## src/rtl/apb_gpio_ext.sv

```systemverilog
// rtl/apb_gpio_ext.sv - APB GPIO block with synchronizer, debounce and interrupts
//
// Purpose: WIDTH-pin general purpose I/O on an APB register slave. Pin inputs
// are double-flop synchronized, optionally debounced per pin, and feed
// edge/level interrupt detection with a per-pin enable mask.
//
// Ports:
//   PCLK, PRESET          clock, synchronous active-high reset
//   PSEL, PENABLE, PWRITE APB control
//   PADDR[7:2], PWDATA    APB word address and write data
//   PRDATA, PREADY,       APB read data, always-ready, error on unmapped offset
//   PSLVERR
//   PORTIN                raw asynchronous pin inputs
//   PORTOUT, PORTEN       pin output data and per-pin drive enable
//   GPIOINT, COMBINT      per-pin masked interrupts and their OR

module apb_gpio_ext #(
    parameter int WIDTH = 8,
    parameter int DBW   = 4
) (
    input  logic             PCLK,
    input  logic             PRESET,
    input  logic             PSEL,
    input  logic [7:2]       PADDR,
    input  logic             PENABLE,
    input  logic             PWRITE,
    input  logic [31:0]      PWDATA,
    output logic [31:0]      PRDATA,
    output logic             PREADY,
    output logic             PSLVERR,
    input  logic [WIDTH-1:0] PORTIN,
    output logic [WIDTH-1:0] PORTOUT,
    output logic [WIDTH-1:0] PORTEN,
    output logic [WIDTH-1:0] GPIOINT,
    output logic             COMBINT
);

    // Word indices of the register map (byte offset >> 2).
    localparam logic [5:0] REG_DATA    = 6'd0;
    localparam logic [5:0] REG_DOUT    = 6'd1;
    localparam logic [5:0] REG_OESET   = 6'd2;
    localparam logic [5:0] REG_OECLR   = 6'd3;
    localparam logic [5:0] REG_DOSET   = 6'd4;
    localparam logic [5:0] REG_DOCLR   = 6'd5;
    localparam logic [5:0] REG_IESET   = 6'd6;
    localparam logic [5:0] REG_IECLR   = 6'd7;
    localparam logic [5:0] REG_INTTYPE = 6'd8;
    localparam logic [5:0] REG_INTPOL  = 6'd9;
    localparam logic [5:0] REG_INTBOTH = 6'd10;
    localparam logic [5:0] REG_INTSTAT = 6'd11;
    localparam logic [5:0] REG_DBTHR   = 6'd12;
    localparam logic [5:0] REG_DBEN    = 6'd13;

    // ------------------------------------------------------------------
    // Register state
    // ------------------------------------------------------------------
    logic [WIDTH-1:0] port_out;
    logic [WIDTH-1:0] port_en;
    logic [WIDTH-1:0] int_en;
    logic [WIDTH-1:0] int_type;
    logic [WIDTH-1:0] int_pol;
    logic [WIDTH-1:0] int_both;
    logic [WIDTH-1:0] int_stat;
    logic [DBW-1:0]   db_thr;
    logic [WIDTH-1:0] db_en;

    // Input path state
    logic [WIDTH-1:0] sync1;
    logic [WIDTH-1:0] sync2;
    logic [WIDTH-1:0] stable;
    logic [WIDTH-1:0] prev_stable;
    logic [DBW-1:0]   db_cnt [WIDTH];

    // ------------------------------------------------------------------
    // Bus decode
    // ------------------------------------------------------------------
    logic             addr_ok;
    logic             access;
    logic             wr_en;
    logic [WIDTH-1:0] wdata;
    logic [DBW-1:0]   thr_wdata;
    logic             unused_pwdata;

    assign addr_ok   = (PADDR <= REG_DBEN);
    assign access    = PSEL & PENABLE;
    assign wr_en     = access & PWRITE & addr_ok;
    assign wdata     = PWDATA[WIDTH-1:0];
    assign thr_wdata = PWDATA[DBW-1:0];
    // Data bits beyond the pin count (or counter width) are dropped on write.
    assign unused_pwdata = ^PWDATA;

    assign PREADY  = 1'b1;
    assign PSLVERR = access & ~addr_ok & ~PRESET;

    // ------------------------------------------------------------------
    // Control register writes
    // ------------------------------------------------------------------
    always_ff @(posedge PCLK) begin
        if (PRESET) begin
            port_out <= '0;
            port_en  <= '0;
            int_en   <= '0;
            int_type <= '0;
            int_pol  <= '0;
            int_both <= '0;
            db_thr   <= '0;
            db_en    <= '0;
        end else if (wr_en) begin
            case (PADDR)
                REG_DATA:    port_out <= wdata;
                REG_DOUT:    port_out <= wdata;
                REG_OESET:   port_en  <= port_en | wdata;
                REG_OECLR:   port_en  <= port_en & ~wdata;
                REG_DOSET:   port_out <= port_out | wdata;
                REG_DOCLR:   port_out <= port_out & ~wdata;
                REG_IESET:   int_en   <= int_en | wdata;
                REG_IECLR:   int_en   <= int_en & ~wdata;
                REG_INTTYPE: int_type <= wdata;
                REG_INTPOL:  int_pol  <= wdata;
                REG_INTBOTH: int_both <= wdata;
                REG_DBTHR:   db_thr   <= thr_wdata;
                REG_DBEN:    db_en    <= wdata;
                default: ;
            endcase
        end
    end

    // ------------------------------------------------------------------
    // Synchronizer and per-pin debounce
    // ------------------------------------------------------------------
    logic           db_thr_zero;
    logic [DBW-1:0] db_thr_m1;

    assign db_thr_zero = (db_thr == '0);
    assign db_thr_m1   = db_thr - DBW'(1);

    always_ff @(posedge PCLK) begin
        if (PRESET) begin
            sync1       <= '0;
            sync2       <= '0;
            stable      <= '0;
            prev_stable <= '0;
            for (int i = 0; i < WIDTH; i++) begin
                db_cnt[i] <= '0;
            end
        end else begin
            sync1       <= PORTIN;
            sync2       <= sync1;
            prev_stable <= stable;
            for (int i = 0; i < WIDTH; i++) begin
                if (!db_en[i] || db_thr_zero) begin
                    stable[i] <= sync2[i];
                    db_cnt[i] <= '0;
                end else if (sync2[i] == stable[i]) begin
                    db_cnt[i] <= '0;
                end else if (db_cnt[i] >= db_thr_m1) begin
                    // ">=" so a counter left above a freshly lowered
                    // threshold commits on its next mismatch and never wraps.
                    stable[i] <= sync2[i];
                    db_cnt[i] <= '0;
                end else begin
                    db_cnt[i] <= db_cnt[i] + DBW'(1);
                end
            end
        end
    end

    // ------------------------------------------------------------------
    // Interrupt detection
    // ------------------------------------------------------------------
    logic [WIDTH-1:0] rise;
    logic [WIDTH-1:0] fall;
    logic [WIDTH-1:0] edge_hit;
    logic [WIDTH-1:0] level_hit;
    logic [WIDTH-1:0] stat_clr;

    assign rise      = stable & ~prev_stable;
    assign fall      = ~stable & prev_stable;
    assign edge_hit  = (int_both & (rise | fall))
                     | (~int_both & ((int_pol & rise) | (~int_pol & fall)));
    assign level_hit = ~(stable ^ int_pol);
    assign stat_clr  = (wr_en && (PADDR == REG_INTSTAT)) ? wdata : '0;

    // Edge pins: a new edge beats a simultaneous W1C; otherwise hold.
    // Level pins track the pin and ignore W1C. A level->edge switch keeps
    // whatever the level logic last produced.
    always_ff @(posedge PCLK) begin
        if (PRESET) begin
            int_stat <= '0;
        end else begin
            int_stat <= (int_type & (edge_hit | (int_stat & ~stat_clr)))
                      | (~int_type & level_hit);
        end
    end

    assign GPIOINT = PRESET ? '0 : (int_stat & int_en);
    assign COMBINT = |GPIOINT;
    assign PORTOUT = port_out;
    assign PORTEN  = port_en;

    // ------------------------------------------------------------------
    // Read mux
    // ------------------------------------------------------------------
    logic [31:0] rd_val;

    always_comb begin
        rd_val = '0;
        case (PADDR)
            REG_DATA:    rd_val = 32'(stable);
            REG_DOUT:    rd_val = 32'(port_out);
            REG_OESET:   rd_val = 32'(port_en);
            REG_OECLR:   rd_val = 32'(port_en);
            REG_DOSET:   rd_val = 32'(port_out);
            REG_DOCLR:   rd_val = 32'(port_out);
            REG_IESET:   rd_val = 32'(int_en);
            REG_IECLR:   rd_val = 32'(int_en);
            REG_INTTYPE: rd_val = 32'(int_type);
            REG_INTPOL:  rd_val = 32'(int_pol);
            REG_INTBOTH: rd_val = 32'(int_both);
            REG_INTSTAT: rd_val = 32'(int_stat);
            REG_DBTHR:   rd_val = 32'(db_thr);
            REG_DBEN:    rd_val = 32'(db_en);
            default:     rd_val = '0;
        endcase
    end

    assign PRDATA = (PSEL && !PWRITE && addr_ok && !PRESET) ? rd_val : '0;

endmodule

```

## config.mk

```make
export PLATFORM = ihp-sg13g2
export DESIGN_NAME = apb_gpio_ext
export DESIGN_NICKNAME = d
export VERILOG_FILES = /design/src/rtl/apb_gpio_ext.sv
export SDC_FILE = /design/constraint.sdc
export NUM_CORES = 1
export LEC_CHECK = 0
export BUFFER_PORTS_ARGS = -buffer_cell sg13g2_buf_2
export CAP_MARGIN = 15
export CORE_MARGIN = 20
export CORE_UTILIZATION = 55
export CTS_BUF_LIST = sg13g2_buf_8
export CTS_CLUSTER_SIZE = 5
export DETAILED_ROUTE_END_ITERATION = 16
export PLACE_DENSITY = 0.86
export SETUP_SLACK_MARGIN = 0.05
export SYNTH_ARGS = -nofsm -noshare
export SYNTH_HDL_FRONTEND = slang
export SYNTH_SLANG_ARGS = --single-unit
```

## constraint.sdc

```tcl
create_clock -name PCLK -period 2.73 [get_ports PCLK]
set_input_delay 0.273 -clock PCLK [delete_from_list [all_inputs] [get_ports PCLK]]
set_output_delay 0.273 -clock PCLK [all_outputs]
set_load 0.02 [all_outputs]
```

## ihp-sg13g2_excerpts/config.mk

```make
# Excerpt of ihp-sg13g2/config.mk
# A value set with ?= is a default, which the design's own settings replace.
export DONT_USE_CELLS += \
sg13g2_lgcp_1 \
sg13g2_sighold \
sg13g2_slgcp_1 \
sg13g2_dfrbp_2
export IO_PLACER_V ?= Metal2
export IO_PLACER_H ?= Metal3
export CORE_MARGIN ?= 17.5
export PLACE_DENSITY ?= 0.65
export MIN_ROUTING_LAYER    ?= Metal2
export MAX_ROUTING_LAYER    ?= Metal5
```

## ihp-sg13g2_excerpts/tech.lef

```lef
# Excerpt of ihp-sg13g2/lef/sg13g2_tech.lef
LAYER Metal1
  TYPE ROUTING ;
  DIRECTION HORIZONTAL ;
  PITCH 0.42 ;
  WIDTH 0.16 ;
END Metal1
LAYER Metal2
  TYPE ROUTING ;
  DIRECTION VERTICAL ;
  PITCH 0.48 ;
  WIDTH 0.20 ;
END Metal2
LAYER Metal3
  TYPE ROUTING ;
  DIRECTION HORIZONTAL ;
  PITCH 0.42 ;
  WIDTH 0.20 ;
END Metal3
LAYER Metal4
  TYPE ROUTING ;
  DIRECTION VERTICAL ;
  PITCH 0.48 ;
  WIDTH 0.20 ;
END Metal4
LAYER Metal5
  TYPE ROUTING ;
  DIRECTION HORIZONTAL ;
  PITCH 0.42 ;
  WIDTH 0.20 ;
END Metal5
# Excerpt of ihp-sg13g2/lef/sg13g2_stdcell.lef
SITE CoreSite
  CLASS CORE ;
  SIZE 0.48 BY 3.78 ;
END CoreSite
```

## ihp-sg13g2_excerpts/setRC.tcl

```tcl
# Excerpt of ihp-sg13g2/setRC.tcl
# kohm/um and pF/um, for estimates until the routed wires are extracted.
set_layer_rc -layer Metal2 -resistance 2.53519E-03 -capacitance 1.69121E-04
set_layer_rc -layer Metal3 -resistance 1.54329E-03 -capacitance 1.82832E-04
set_layer_rc -layer Metal4 -resistance 6.31424E-04 -capacitance 1.66454E-04
set_layer_rc -layer Metal5 -resistance 6.84051E-04 -capacitance 8.57431E-05
set_wire_rc -signal -resistance 2.07259E-03 -capacitance 1.73072E-04
set_wire_rc -clock -resistance 2.48603E-03 -capacitance 1.44812E-04
```

## ihp-sg13g2_excerpts/cells.lib

```liberty
/* An excerpt, not the whole library; the values are those that the flow read. It holds, for a
   selection of cell families, the type with the most total area after synthesis of run 1. Some
   cells of the worst setup path after synthesis of run 1 are included. Some of that path's arcs
   have their delay table, in full. Where several tables fit an arc's edges, the slowest sets its
   delay; tables that set no delay on this path are left out. Everything else is left out. */
/* ihp-sg13g2/lib/sg13g2_stdcell_typ_1p20V_25C.lib */
library (sg13g2_stdcell_typ_1p20V_25C) {
  delay_model : table_lookup;
  capacitive_load_unit (1,pf);
  leakage_power_unit : "1pW";
  time_unit : "1ns";
  voltage_unit : "1V";
  input_threshold_pct_fall : 50;
  input_threshold_pct_rise : 50;
  nom_temperature : 25;
  nom_voltage : 1.2;
  output_threshold_pct_fall : 50;
  output_threshold_pct_rise : 50;
  slew_lower_threshold_pct_fall : 20;
  slew_lower_threshold_pct_rise : 20;
  slew_upper_threshold_pct_fall : 80;
  slew_upper_threshold_pct_rise : 80;
  operating_conditions (sg13g2_stdcell_typ_1p20V_25C) {
    process : 1;
    temperature : 25;
    voltage : 1.2;
  }
  lu_table_template (TIMING_DELAY_7x7ds1) {
    variable_1 : input_net_transition;
    variable_2 : total_output_net_capacitance;
  }
  cell (sg13g2_a21oi_1) {
    area : 9.072;
    cell_leakage_power : 114.477;
    pin (Y) {
      direction : "output";
      function : "!((A1*A2)+B1)";
    }
    pin (A1) {
      direction : "input";
      capacitance : 0.00301392;
    }
    pin (A2) {
      direction : "input";
      capacitance : 0.00304949;
    }
    pin (B1) {
      direction : "input";
      capacitance : 0.00287829;
    }
  }
  cell (sg13g2_a22oi_1) {
    area : 10.8486;
    pin (Y) {
      direction : "output";
      function : "!((A1*A2)+(B1*B2))";
      timing () {
        related_pin : "A2";
        timing_sense : negative_unate;
        timing_type : combinational;
        when : "(A1 * B1)";
        cell_fall (TIMING_DELAY_7x7ds1) {
          index_1 ("0.0186, 0.0966, 0.174, 0.3294, 0.6408, 1.263, 2.5074");
          index_2 ("0.001, 0.0234, 0.039, 0.0648, 0.108, 0.18, 0.3");
          values ( \
            "0.0483823, 0.143352, 0.207556, 0.313234, 0.489833, 0.783476, 1.27286", \
            "0.0785711, 0.180684, 0.24529, 0.35105, 0.527692, 0.821877, 1.31111", \
            "0.0991092, 0.213344, 0.280313, 0.387183, 0.563914, 0.857796, 1.34772", \
            "0.128457, 0.267354, 0.341973, 0.455268, 0.635353, 0.929886, 1.41931", \
            "0.169431, 0.35269, 0.443231, 0.572798, 0.768603, 1.07312, 1.56514", \
            "0.22376, 0.479604, 0.596449, 0.759849, 0.99071, 1.33081, 1.84813", \
            "0.296955, 0.653392, 0.818748, 1.03711, 1.3335, 1.7479, 2.33821" \
          );
        }
      }
    }
    pin (A1) {
      direction : "input";
      capacitance : 0.00310361;
    }
    pin (A2) {
      direction : "input";
      capacitance : 0.00309569;
    }
    pin (B1) {
      direction : "input";
      capacitance : 0.00303787;
    }
    pin (B2) {
      direction : "input";
      capacitance : 0.00301539;
    }
  }
  cell (sg13g2_dfrbpq_1) {
    area : 48.9888;
    cell_leakage_power : 510.516;
    pin (Q) {
      direction : "output";
      function : "IQ";
    }
    pin (CLK) {
      direction : "input";
      capacitance : 0.00276968;
    }
    pin (D) {
      direction : "input";
      capacitance : 0.00141962;
    }
    pin (RESET_B) {
      direction : "input";
      capacitance : 0.00508666;
    }
    ff (IQ,IQN) {
      clear : "RESET_B'";
      clocked_on : "CLK";
      next_state : "D";
    }
  }
  cell (sg13g2_nand2_1) {
    area : 7.2576;
    cell_leakage_power : 81.2456;
    pin (Y) {
      direction : "output";
      function : "!(A*B)";
    }
    pin (A) {
      direction : "input";
      capacitance : 0.00288593;
    }
    pin (B) {
      direction : "input";
      capacitance : 0.00297812;
    }
  }
  cell (sg13g2_nor4_2) {
    area : 21.7728;
    pin (Y) {
      direction : "output";
      function : "!(A+B+C+D)";
      timing () {
        related_pin : "C";
        timing_sense : negative_unate;
        timing_type : combinational;
        cell_rise (TIMING_DELAY_7x7ds1) {
          index_1 ("0.0186, 0.0966, 0.174, 0.3294, 0.6408, 1.263, 2.5074");
          index_2 ("0.001, 0.0468, 0.078, 0.1296, 0.216, 0.36, 0.6");
          values ( \
            "0.0914896, 0.366506, 0.550948, 0.855455, 1.36546, 2.2153, 3.6316", \
            "0.115165, 0.392629, 0.577629, 0.883228, 1.39341, 2.24354, 3.6603", \
            "0.13108, 0.416917, 0.602156, 0.908036, 1.41844, 2.26848, 3.6865", \
            "0.153907, 0.466131, 0.653109, 0.959166, 1.47017, 2.32141, 3.73868", \
            "0.184139, 0.555214, 0.753106, 1.06475, 1.57717, 2.42881, 3.84633", \
            "0.230443, 0.693614, 0.92144, 1.25852, 1.78741, 2.64101, 4.05772", \
            "0.308915, 0.898428, 1.17894, 1.57503, 2.16212, 3.05847, 4.48963" \
          );
        }
      }
    }
    pin (A) {
      direction : "input";
      capacitance : 0.00575888;
    }
    pin (B) {
      direction : "input";
      capacitance : 0.00571716;
    }
    pin (C) {
      direction : "input";
      capacitance : 0.00567206;
    }
    pin (D) {
      direction : "input";
      capacitance : 0.00553397;
    }
  }
  cell (sg13g2_or2_1) {
    area : 9.072;
    pin (X) {
      direction : "output";
      function : "(A+B)";
      timing () {
        related_pin : "A";
        timing_sense : positive_unate;
        timing_type : combinational;
        cell_fall (TIMING_DELAY_7x7ds1) {
          index_1 ("0.0186, 0.0966, 0.174, 0.3294, 0.6408, 1.263, 2.5074");
          index_2 ("0.001, 0.0234, 0.039, 0.0648, 0.108, 0.18, 0.3");
          values ( \
            "0.0927283, 0.157376, 0.193404, 0.251186, 0.347438, 0.507274, 0.773598", \
            "0.122088, 0.187558, 0.223618, 0.281505, 0.377676, 0.537585, 0.803749", \
            "0.142595, 0.209748, 0.246085, 0.304107, 0.400403, 0.56034, 0.826462", \
            "0.172335, 0.242905, 0.279786, 0.338107, 0.434607, 0.594686, 0.861024", \
            "0.213307, 0.291009, 0.328787, 0.387454, 0.484162, 0.64445, 0.910705", \
            "0.26711, 0.357022, 0.396859, 0.456482, 0.553222, 0.713341, 0.979829", \
            "0.336375, 0.446058, 0.490839, 0.553883, 0.653295, 0.813734, 1.08136" \
          );
        }
      }
    }
    pin (A) {
      direction : "input";
      capacitance : 0.00246875;
    }
    pin (B) {
      direction : "input";
      capacitance : 0.00229712;
    }
  }
}
```

# == After elaboration in Yosys (flattened, before gate mapping) ==
# Memories as Yosys holds them, arrays and structs flattened.
# Index checks and enable logic that the tools add are counted.
# op_classes
n_eq_ne,29
order_cmp,9
n_reduce_logical,56
addsub,9
bitwise_logic,69
muxes,201
# ops
cell,count
$mux 1,162
$mux 4,32
$and 8x8->8,13
$pmux 8 s10,1
$not 8->8,8
$or 8x8->8,8
$eq 6x4->1 const B,6
$add 4x1->4 const B,8
$ge 4x4->1,8
$mux 32,1
$or 1x1->1,32
$pmux 8 s2,2
$reduce_and 2->1,16
$eq 6x3->1 const B,4
$pmux 8 s3,1
$reduce_bool 2->1,10
$mux 8,2
$ne 2x2->1 const B,8
$eq 6x2->1 const B,2
$logic_not 1->1,10
$eq 1x1->1,8
$logic_or 1x1->1,8
$reduce_or 8->1,1
$xor 8x8->8,1
11 further kinds,21
# totals
wordCells,394
ff_bits,100
inputBits,51
ram_bits,32
memories,1
output_inout_bits,59
# memory_table
memory,depth,width,read_ports,rd_ports_with_merged_regs,wr,line_no,text
db_cnt,8,4,8,0,8,72,logic [DBW-1:0] db_cnt [WIDTH];

# == Depth between registers and ports, before layout ==
# Gate-level depths: netlist of run 1.
# logic_depth
word_depth,10
ltp_mapped,8
mapped_depth_nobuf,5

# == Worst setup path before layout of run 1 ==
# No wires, ideal clock.
# synth_path
kind,input-to-output
start,input PADDR[6] (netlist bit)
end,output PRDATA[0]
n_path_buf,2
required_ps,2457
path_slack_ps,1282
stages,7
t_arrival_ps,1175
path_cell_list,or2_1 > buf_8 > buf_8 > nor4_2 > a22oi_1 > and3_1 > a21oi_1
# synth_via
elab_chain_cells,4
# synth_lines
item,line_no,text
"start, declared",24,"input logic [7:2] PADDR,"
$eq 6x3->1 (tied with other cells),208,case (PADDR)
$reduce_or 3->1 (no source line) (tied with other cells),-,
$pmux 8 s10 or $logic_and 1x1->1 (tied branches),"208, 227",
$mux 32 *,227,assign PRDATA = (PSEL && !PWRITE && addr_ok && !PRESET) ? rd_val : '0;
"end, declared",28,"output logic [31:0] PRDATA,"
# Every way passes the cells marked *; elsewhere a longest branch is shown, timed or not.

# == Final worst setup path of run 1 ==
# layout_path
start,input PADDR[4] (netlist bit)
end,output PRDATA[0]
# Same word-level chain as after synthesis.

# == The excerpt's cells in the synthesized netlist of run 1 ==
# synth_cells_by_type
cell_type,count,total_area_um2
dfrbpq_1,132,6466.5
a21oi_1,78,707.6
nand2_1,94,682.2
a22oi_1,22,238.7
nor4_2,5,108.9
or2_1,12,108.9
other types (29),541,5722.6
total,884,14035.4

# == Worst setup path after synthesis of run 1, arc by arc ==
# No wires, ideal clock.
# synth_launch
kind,input-to-output
input_arrival_ns,0.2730
# synth_arcs
cell_type,arc,edge_in_out,in_slew_ns,load_cap_pF,cell_delay_ns
or2_1,A to X,fall to fall,0.0000,0.0084,0.1071
buf_8,A to X,fall to fall,0.0433,0.0321,0.0858
buf_8,A to X,fall to fall,0.0283,0.0393,0.0812
nor4_2,C to Y,fall to rise,0.0304,0.0247,0.2376
a22oi_1,A2 to Y,rise to fall,0.2656,0.0025,0.1249
and3_1,B to X,fall to fall,0.0745,0.0030,0.0973
a21oi_1,A2 to Y,fall to rise,0.0234,0.0200,0.1685
# synth_path_end
t_arrival_ns,1.1753
required_ns,2.4570
path_slack_ns,1.2817

==> metrics.csv, run 1 <==
stage,metric,value,unit
run_status,run_status,finished with violations,
run_status,failed_checks,fanout limit,
cts,cts_inserted_buffers,49,
global_route,grt_antenna_before_repair,0,
detailed_routing,drt-vias-per-instance,5.81,
cts,sinks_on_clock_net,132,
sta,rsz_0062_raised_after_global_routing,false,
die,die_y,200,um
global_route,globalRouteOverflowTotal,0,
final_layout,antenna_cells,0,
yosys,yosys-top-cells-count,"132 x dfrbpq_1, 94 x nand2_1, 78 x a21oi_1",
global_route,first_pass_grt_wire_length,43100,um
cts,postCtsHoldBufs,0,
sta,maxClockFrequency,0.475,GHz
power,power.share.combinational,3.2,%
power,switching_power,755,uW
yosys,syn_area_per_cell,15.9,sq um
global_route,grt_max_degree,17,
yosys,synthesis.yosys.warnings,1,
detailed_routing,drt.antenna.violating_nets,0,
power,pwr-share-seq,55.8,%
sta,maxSlewHeadroom,78.7,%
yosys,post_synth_inst_count,884,
global_route,grt.total_usage,9.32,%
final_layout,final_core_utilization,65.4,%
die,tap-cell-count,0,
placed_design,globalplace.congestion,0.509,
detailed_routing,violation_count_after_the_first_detailed_routing_iteration,333,
placed_design,port-buffer-count,60,
yosys,synth_area_leader_cell,dfrbpq_1,
setup_path,crit_path_max_incr_delay,450,ps
yosys,mappedNetlistArea,14000,sq um
hold_path,hold_path_class,input port to flip-flop,
detailed_routing,wirelength,27800,um
die,rows,41,
power,clock_power_share,40.9,%
sta,final_count_of_pins_violating_max_slew,0,
yosys,synth.yosys.seq_area_share,46.1,%
detailed_routing,metal2_length,14900,um
detailed_routing,detailroute.wirelength.metal3,11700,um
sta,worst-slew-pin-transition,533,ps
run,drv_cap,0,
final_layout,synthesis_to_finish_area_growth,15.1,%
final_layout,drive_above_1_share,11.1,%
yosys,unique_cell_type_count_in_the_yosys_netlist,35,
placed_design,dpl.hpwl,21000,um
yosys,yosys.area.top_type_share,46.1,%
die,fp.dieArea,39900,sq um
cts,post_cts_sizing,0,
cts,clockBufferDepth,3,
die,number_of_top_level_design_ports,110,
cts,cts.root.buffer_cell,buf_8,
detailed_routing,metal4RoutedLength,1290,um
cts,cts_tree,done,
final_layout,final.fill_count,1195,
detailed_routing,post-route-drc-count,0,
detailed_routing,first_pass_iters,5,
setup_path,cp_cell_sequence,buf_2 -> buf_1 -> buf_1 -> inv_2 -> nor3_1 -> a22oi_1 -> and3_1 -> a21oi_1 -> buf_2,
final_layout,final_net_count,1147,
cts,worstSkewPairLatency,300,ps
power,powerDensity,294,nW/um^2
yosys,synth_flop_type,dfrbpq_1,
power,internal_power,4000,uW
yosys,post-synth-top-count-cell,dfrbpq_1,
power,power_leakage,0.625,uW
yosys,postSynthRegisterBits,132,
setup_path,timing_worst_setup_path_type,input port to output pin,
setup_path,slowest_stage,nor3_1,
sta,finalSetupTns,0,ps
yosys,netlist_top_cells_area,"dfrbpq_1 46%, a21oi_1 5.0%, nand2_1 4.9%, xor2_1 3.9%, o21ai_1 3.7%",
final_layout,fin_cells,1098,
power,power_switching_share,15.9,%
power,ir_worst_vdd,3.40,mV
detailed_routing,num_vias,6384,
cts,worst_setup_hold_path_clk_slew,20,ps
sta,timing.final.hold_violations,0,
detailed_routing,wl_per_cell,25.3,um
placed_design,dp_cells,1045,
sta,final_min_period_over_clock_period,77.1,%
sta,fin_crit,2110,ps
setup_path,required,2460,ps
sta,timing.final.setup_violations,0,
setup_path,worst-path-max-fanout,8,
die,die-width,200,um
die,initial_core_util,56.8,%
setup_path,cp.arrival,1830,ps
cts,cts.htree.levels,5,
setup_path,cp-start-kind,input port,
sta,fanout_violations,1,
cts,number_of_setup_buffers_added_after_cts,0,
sta,fin_worst_skew,4.61,ps
setup_path,cp-end-kind,output pin,
global_route,first_global_vias,6310,
die,design.core.area,24700,sq um
detailed_routing,dr.max_layer_used,Metal4,
[stage by stage]
stage               hold slack (ps)  power [uW]  area, sq um  worst slack (ps)
finish                          124        4760        16200               625
global route                   92.1        4880        16200               535
CTS                             103        4760        16200               681
detailed placement              251        2820        15000               685
global placement                248        2820        15000               723
floorplan                       246        2800        15200              1280
[kinds of logic (layout without fill, tap and decap cells)]
family          after synthesis  in the layout  share of synthesized area (%)
xor+xnor                     54             54                           5.58
compound gates              178            178                           12.5
simple gates                377            377                           23.9
flops                       132            132                           46.1
buf+inv                     114            173                           8.22
other cells                   2            157                          0.103
mux                          27             27                           3.63
[cell usage in the layout (no fill, tap or decap), types with 20 or more instances in the layout]
master / count
tiehi: 133
dfrbpq_1: 132
nand2_1: 94
a21oi_1: 78
buf_2: 60
o21ai_1: 57
buf_1: 56
nor3_1: 52
buf_8: 49
nor2b_1: 47
nor2_1: 47
xor2_1: 38
nand3_1: 36
and2_1: 27
mux2_1: 26
tielo: 24
nand2b_1: 23
a22oi_1: 22
and3_1: 20
[cell type report]
class	instances	area, sq um	area share, %
clock buffers	49	1160	7.15
clock inverters	4	21.8	0.135
flip-flops and latches	132	6470	40.0
multi-input cells	636	6400	39.6
repair buffers	116	951	5.88
tie cells	157	1140	7.05
inverters	4	23.6	0.146
[flip-flops by register name (all words and copies together) (netlist names)]
name	cells
int_pol	8
int_both	8
int_en	8
db_cnt	32
PORTOUT	8
sync2	8
PORTEN	8
prev_stable	8
db_thr	4
db_en	8
sync1	8
int_type	8
stable	8
int_stat	8
[power groups by stage]
stage	combinational, uW	sequential [uW]	clock, uW
after floorplan	133	2670	0
after global placement	141	2680	0
after detailed placement	144	2680	0
after CTS	145	2660	1960
after global routing	169	2660	2060
final	153	2660	1950
[routing by layer]
layer   up-vias  track usage (%)
Metal1     3358                -
Metal2     2825             24.1
Metal3      201             14.2
Metal4        0            0.123
Metal5        -                0
[path summary, 6_finish.rpt]
path,from,end,slack [ps],cells after the start
worst max-delay path,PADDR[4],PRDATA[0],620,9
worst min-delay path,PORTIN[0],sync1[0]$_SDFF_PP0_,120,2
worst max register to register,db_thr[1]$_SDFFE_PP0P_,stable[4]$_SDFFE_PP0P_,1120,6
worst min register to register,sync1[0]$_SDFF_PP0_,sync2[0]$_SDFF_PP0_,260,1
[worst max-delay path: cells and delay by family]
kind | cells | cell delay [ps]
buf+inv | 5 | 730
simple gates | 2 | 570
compound gates | 2 | 250
(Power assumes the default switching activity.)
==> run 2: changes to the inputs <==
clock period = 2.1 ns   (was 2.73 ns; I/O delays follow)
==> metrics.csv, run 2 (synthesized netlist as in run 1, its figures left out) <==
stage,metric,value,unit
final_layout,layout.cells.most_common_list,"133 x tiehi, 132 x dfrbpq_1, 94 x nand2_1",
cts,worst_setup_hold_path_clk_slew,20,ps
global_route,first_global_vias,6370,
final_layout,antenna_cells,0,
sta,worst-slew-pin-transition,515,ps
sta,rsz_0062_raised_after_global_routing,false,
die,number_of_top_level_design_ports,110,
final_layout,commonest_non_fill_non_tap_cell_in_the_layout,tiehi,
global_route,globalRouteOverflowTotal,0,
detailed_routing,violation_count_after_the_first_detailed_routing_iteration,262,
setup_path,ff2ff_setup_slack,580,ps
cts,cts_inserted_buffers,49,
run,drv_cap,0,
power,ir_worst_vdd,3.25,mV
detailed_routing,drt-vias-per-instance,5.87,
die,design.core.area,24700,sq um
setup_path,r2r-start,db_thr[2]$_SDFFE_PP0P_,
setup_path,required,1890,ps
final_layout,drive_above_1_share,11.2,%
setup_path,reg2reg_depth,8,
cts,clockBufferDepth,3,
die,initial_core_util,56.8,%
detailed_routing,wl_per_cell,25.1,um
sta,post-route-worst-setup-slack,384,ps
die,tap-cell-count,0,
final_layout,largest_register_ffs,32,
setup_path,cp-end-kind,output pin,
detailed_routing,metal2_length,14800,um
setup_path,cp-start-kind,input port,
cts,cts.htree.levels,5,
die,die_y,200,um
detailed_routing,drt.antenna.violating_nets,0,
cts,sinks_on_clock_net,132,
placed_design,port-buffer-count,60,
hold_path,hold_path_class,input port to flip-flop,
global_route,grt_antenna_before_repair,0,
setup_path,cp.arrival,1510,ps
detailed_routing,first_pass_iters,4,
sta,finalSetupTns,0,ps
setup_path,regToRegEndpoint,stable[1]$_SDFFE_PP0P_,
global_route,grt_max_degree,17,
hold_path,min_delay_path_depth,2,
run_status,failed_checks,fanout limit,
sta,fanout_violations,1,
final_layout,synthesis_to_finish_area_growth,15.4,%
cts,cts.root.buffer_cell,buf_8,
detailed_routing,num_vias,6471,
sta,timing.final.hold_violations,0,
detailed_routing,wirelength,27700,um
detailed_routing,post-route-drc-count,0,
run_status,run_status,finished with violations,
sta,timing.final.setup_violations,0,
sta,maxSlewHeadroom,79.5,%
power,power_leakage,0.620,uW
detailed_routing,metal4RoutedLength,1250,um
final_layout,fin_cells,1103,
cts,post_cts_sizing,0,
sta,fin_crit,1720,ps
sta,final_count_of_pins_violating_max_slew,0,
final_layout,final_net_count,1152,
cts,postCtsHoldBufs,0,
placed_design,dp_cells,1050,
placed_design,globalplace.congestion,0.514,
placed_design,place_ws,423,ps
hold_path,worstHoldEndpoint,sync1[2]$_SDFF_PP0_,
sta,maxClockFrequency,0.583,GHz
placed_design,dpl.hpwl,21000,um
setup_path,timing_worst_setup_path_type,input port to output pin,
die,die-width,200,um
hold_path,min-delay-start,PORTIN[2],
cts,cts_tree,done,
global_route,first_pass_grt_wire_length,43500,um
global_route,grt.total_usage,9.33,%
sta,final_min_period_over_clock_period,81.7,%
die,fp.dieArea,39900,sq um
power,powerDensity,382,nW/um^2
cts,number_of_setup_buffers_added_after_cts,0,
cts,worstSkewPairLatency,310,ps
final_layout,max_flop_register,db_cnt,
setup_path,worst-path-max-fanout,7,
detailed_routing,detailroute.wirelength.metal3,11700,um
die,rows,41,
sta,fin_worst_skew,8.58,ps
[run 2: changes by cell type in the layout (fill, tap and decap cells not counted), sizes merged]
cell  previous run  this run
buf            165       170
[run 2: how the worst max path moves through the flow]
stage | endpoint | slack (ps) | startpoint | cells after the start
after CTS | PRDATA[1] | 420 | PADDR[6] | 9
after detailed placement | PRDATA[7] | 420 | PADDR[6] | 8
after global routing | PRDATA[7] | 270 | PADDR[4] | 7
final | PRDATA[1] | 380 | PADDR[6] | 9
after floorplan | PRDATA[0] | 780 | PADDR[6] | 7
after global placement | PRDATA[1] | 440 | PADDR[6] | 9
[run 2: where the power goes]
group	switching [uW]	internal [uW]
combinational	141	58.2
sequential	16.6	3440
clock	829	1710
total	987	5200
[run 2: cell type report]
| cell class | instances | area [sq um] |
|---|---|---|
| Inverter | 4 | 23.6 |
| Clock inverter | 4 | 21.8 |
| Clock buffer | 49 | 1160 |
| Multi-Input combinational cell | 636 | 6400 |
| Sequential cell | 132 | 6470 |
| Fill cell | 1210 | 8500 |
| Timing Repair Buffer | 121 | 989 |
| Tie cell | 157 | 1140 |
[run 2: worst max-delay path, stage by stage]
cell	delay [ps]
buf_2	60
or2_1	170
buf_1	150
nor3_1	280
buf_1	220
a22oi_1	110
nand4_1	60
nor2b_1	100
buf_2	140
[run 2: metal layers]
layer / share of wire [%] / vias to the layer above / track usage, %
Metal5: 0 / - / 0
Metal4: 4.5 / 0 / 0.225
Metal3: 42 / 216 / 14.5
Metal2: 53 / 2891 / 23.7
Metal1: - / 3364 / -
[run 2: per-stage QoR]
| stage | instance area, sq um | util, % | power [uW] | hold slack, ps |
|---|---|---|---|---|
| 2_1_floorplan | 15200 | - | 3640 | 246 |
| 3_3_place_gp | 15000 | 60.8 | 3660 | 248 |
| 3_5_place_dp | 15000 | 60.8 | 3670 | 249 |
| 4_1_cts | 16200 | 65.6 | 6190 | 39.5 |
| 5_1_grt | 16200 | 65.6 | 6340 | 24.2 |
| 6_report | 16200 | 65.6 | 6190 | 56.2 |
==> run 3: changes to the inputs <==
clock period = 1.67 ns   (was 2.1 ns; I/O delays follow)
==> metrics.csv, run 3 (synthesized netlist as in run 1, its figures left out) <==
stage,metric,value,unit
global_route,global_route.usage.metal3,14.7,%
power,power_leakage,0.612,uW
cts,sinks_on_clock_net,132,
setup_path,cp-start-kind,input port,
die,fp.dieArea,39900,sq um
detailed_routing,post-route-drc-count,0,
final_layout,final_core_utilization,66.5,%
detailed_routing,drt-vias-per-instance,5.92,
die,die_y,200,um
final_layout,antenna_cells,0,
sta,fin_crit,1530,ps
setup_path,required,1500,ps
placed_design,dpl.hpwl,21500,um
global_route,first_pass_grt_wire_length,44900,um
setup_path,cp.arrival,1370,ps
detailed_routing,num_vias,6657,
cts,cts.htree.levels,5,
hold_path,hold_path_class,input port to flip-flop,
sta,fin_worst_skew,7.30,ps
final_layout,max_flop_register,db_cnt,
sta,fanout_violations,1,
placed_design,placedInstanceArea,15100,sq um
power,powerDensity,477,nW/um^2
cts,worst_setup_hold_path_clk_slew,20,ps
sta,maxClockFrequency,0.652,GHz
cts,worstSkewPairLatency,300,ps
power,ir_worst_vdd,5.00,mV
final_layout,final_net_count,1173,
detailed_routing,drt.antenna.violating_nets,0,
die,rows,41,
setup_path,slowest_stage,or2_1,
sta,worst-slew-pin-transition,373,ps
run_status,failed_checks,fanout limit,
detailed_routing,wl_per_cell,25.5,um
global_route,globalRouteOverflowTotal,0,
setup_path,timing_worst_setup_path_type,input port to output pin,
sta,rsz_0062_raised_after_global_routing,false,
sta,timing.final.setup_violations,0,
final_layout,largest_register_ffs,32,
setup_path,cp-end-kind,output pin,
final_layout,layout.cells.most_common_list,"133 x tiehi, 132 x dfrbpq_1, 94 x nand2_1",
global_route,grt_util_metal4,0.0674,%
final_layout,synthesis_to_finish_area_growth,16.9,%
setup_path,crit_path_max_incr_delay,210,ps
cts,clockBufferDepth,3,
placed_design,place_ws,95.8,ps
die,tap-cell-count,0,
detailed_routing,wirelength,28700,um
global_route,grt_antenna_before_repair,0,
placed_design,globalplace.congestion,0.510,
global_route,globalRoutemetal2Util,25.1,%
sta,final_count_of_pins_violating_max_slew,0,
global_route,grt_max_degree,17,
die,number_of_top_level_design_ports,110,
final_layout,fin_cells,1124,
global_route,first_global_vias,6568,
die,design.core.area,24700,sq um
final_layout,commonest_non_fill_non_tap_cell_in_the_layout,tiehi,
sta,post-route-worst-setup-slack,136,ps
global_route,globalRoute.busiestLayer,Metal2,
die,die-width,200,um
run,drv_cap,0,
global_route,grt.total_usage,9.66,%
sta,maxSlewHeadroom,85.1,%
sta,final_min_period_over_clock_period,91.9,%
final_layout,drive_above_1_share,11.0,%
cts,cts.root.buffer_cell,buf_8,
cts,cts_inserted_buffers,49,
setup_path,cp_cell_sequence,buf_2 -> or2_1 -> buf_1 -> nor4_2 -> buf_1 -> a22oi_1 -> and3_1 -> a21oi_1 -> buf_2,
final_layout,final_design_area_no_fill,16400,sq um
placed_design,port-buffer-count,60,
cts,cts_tree,done,
die,initial_core_util,56.8,%
sta,finalSetupTns,0,ps
run_status,run_status,finished with violations,
detailed_routing,violation_count_after_the_first_detailed_routing_iteration,354,
setup_path,worst-path-max-fanout,8,
detailed_routing,first_pass_iters,6,
sta,timing.final.hold_violations,0,
cts,number_of_setup_buffers_added_after_cts,0,
placed_design,dp_cells,1064,
## run 3: cell count changes in the layout (fill, tap and decap cells not counted)
cell / previous run / this run
dlygate4sd3_1: 0 / 7
buf_2: 61 / 62
buf_1: 60 / 73
## run 3: layer usage
metal | routed length [um] | vias up | share of wire [%]
Metal5 | 32 | - | 0.11
Metal4 | 1360 | 9 | 4.8
Metal3 | 11900 | 269 | 42
Metal2 | 15300 | 2967 | 53
Metal1 | - | 3412 | -
## run 3: layout make-up
type	instances	area (sq um)
fillers	1168	8280
flip-flops and latches	132	6470
multi-input cells	636	6400
repair buffers	142	1210
clock buffers	49	1160
tie cells	157	1140
inverters	4	23.6
clock inverters	4	21.8
## run 3: final timing paths
kind | slack, ps | endpoint | depth (start not counted) | startpoint
max | 140 | PRDATA[3] | 9 | PADDR[6]
min reg2reg | 260 | sync2[6]$_SDFF_PP0_ | 1 | sync1[6]$_SDFF_PP0_
min | 40 | sync1[6]$_SDFF_PP0_ | 2 | PORTIN[6]
max reg2reg | 260 | stable[1]$_SDFFE_PP0P_ | 7 | db_thr[2]$_SDFFE_PP0P_
## run 3: repair_timing
action                                  CTS  global route
endpoints found under the setup margin    0             5
resized for setup                         0             1
hold endpoints to repair                  1             6
hold buffers                              1             6
## run 3: per-stage QoR
step / power [uW] / hold WS, ps
6_report: 7820 / 36.2
5_1_grt: 8020 / 14.5
4_1_cts: 7810 / 0.549
3_5_place_dp: 4610 / 252
3_3_place_gp: 4610 / 247
2_1_floorplan: 4580 / 246
## run 3: report_power, final
part	total (uW)	switching, uW	internal [uW]
logic	266	182	83.3
registers	4340	21.7	4320
clock network	3220	1070	2150
total	7820	1270	6550
## run 3: critical path, delay by kind of cell
| family | cells | cell delay [ps] |
|---|---|---|
| compound gates | 2 | 180 |
| buf+inv | 4 | 590 |
| simple gates | 3 | 440 |
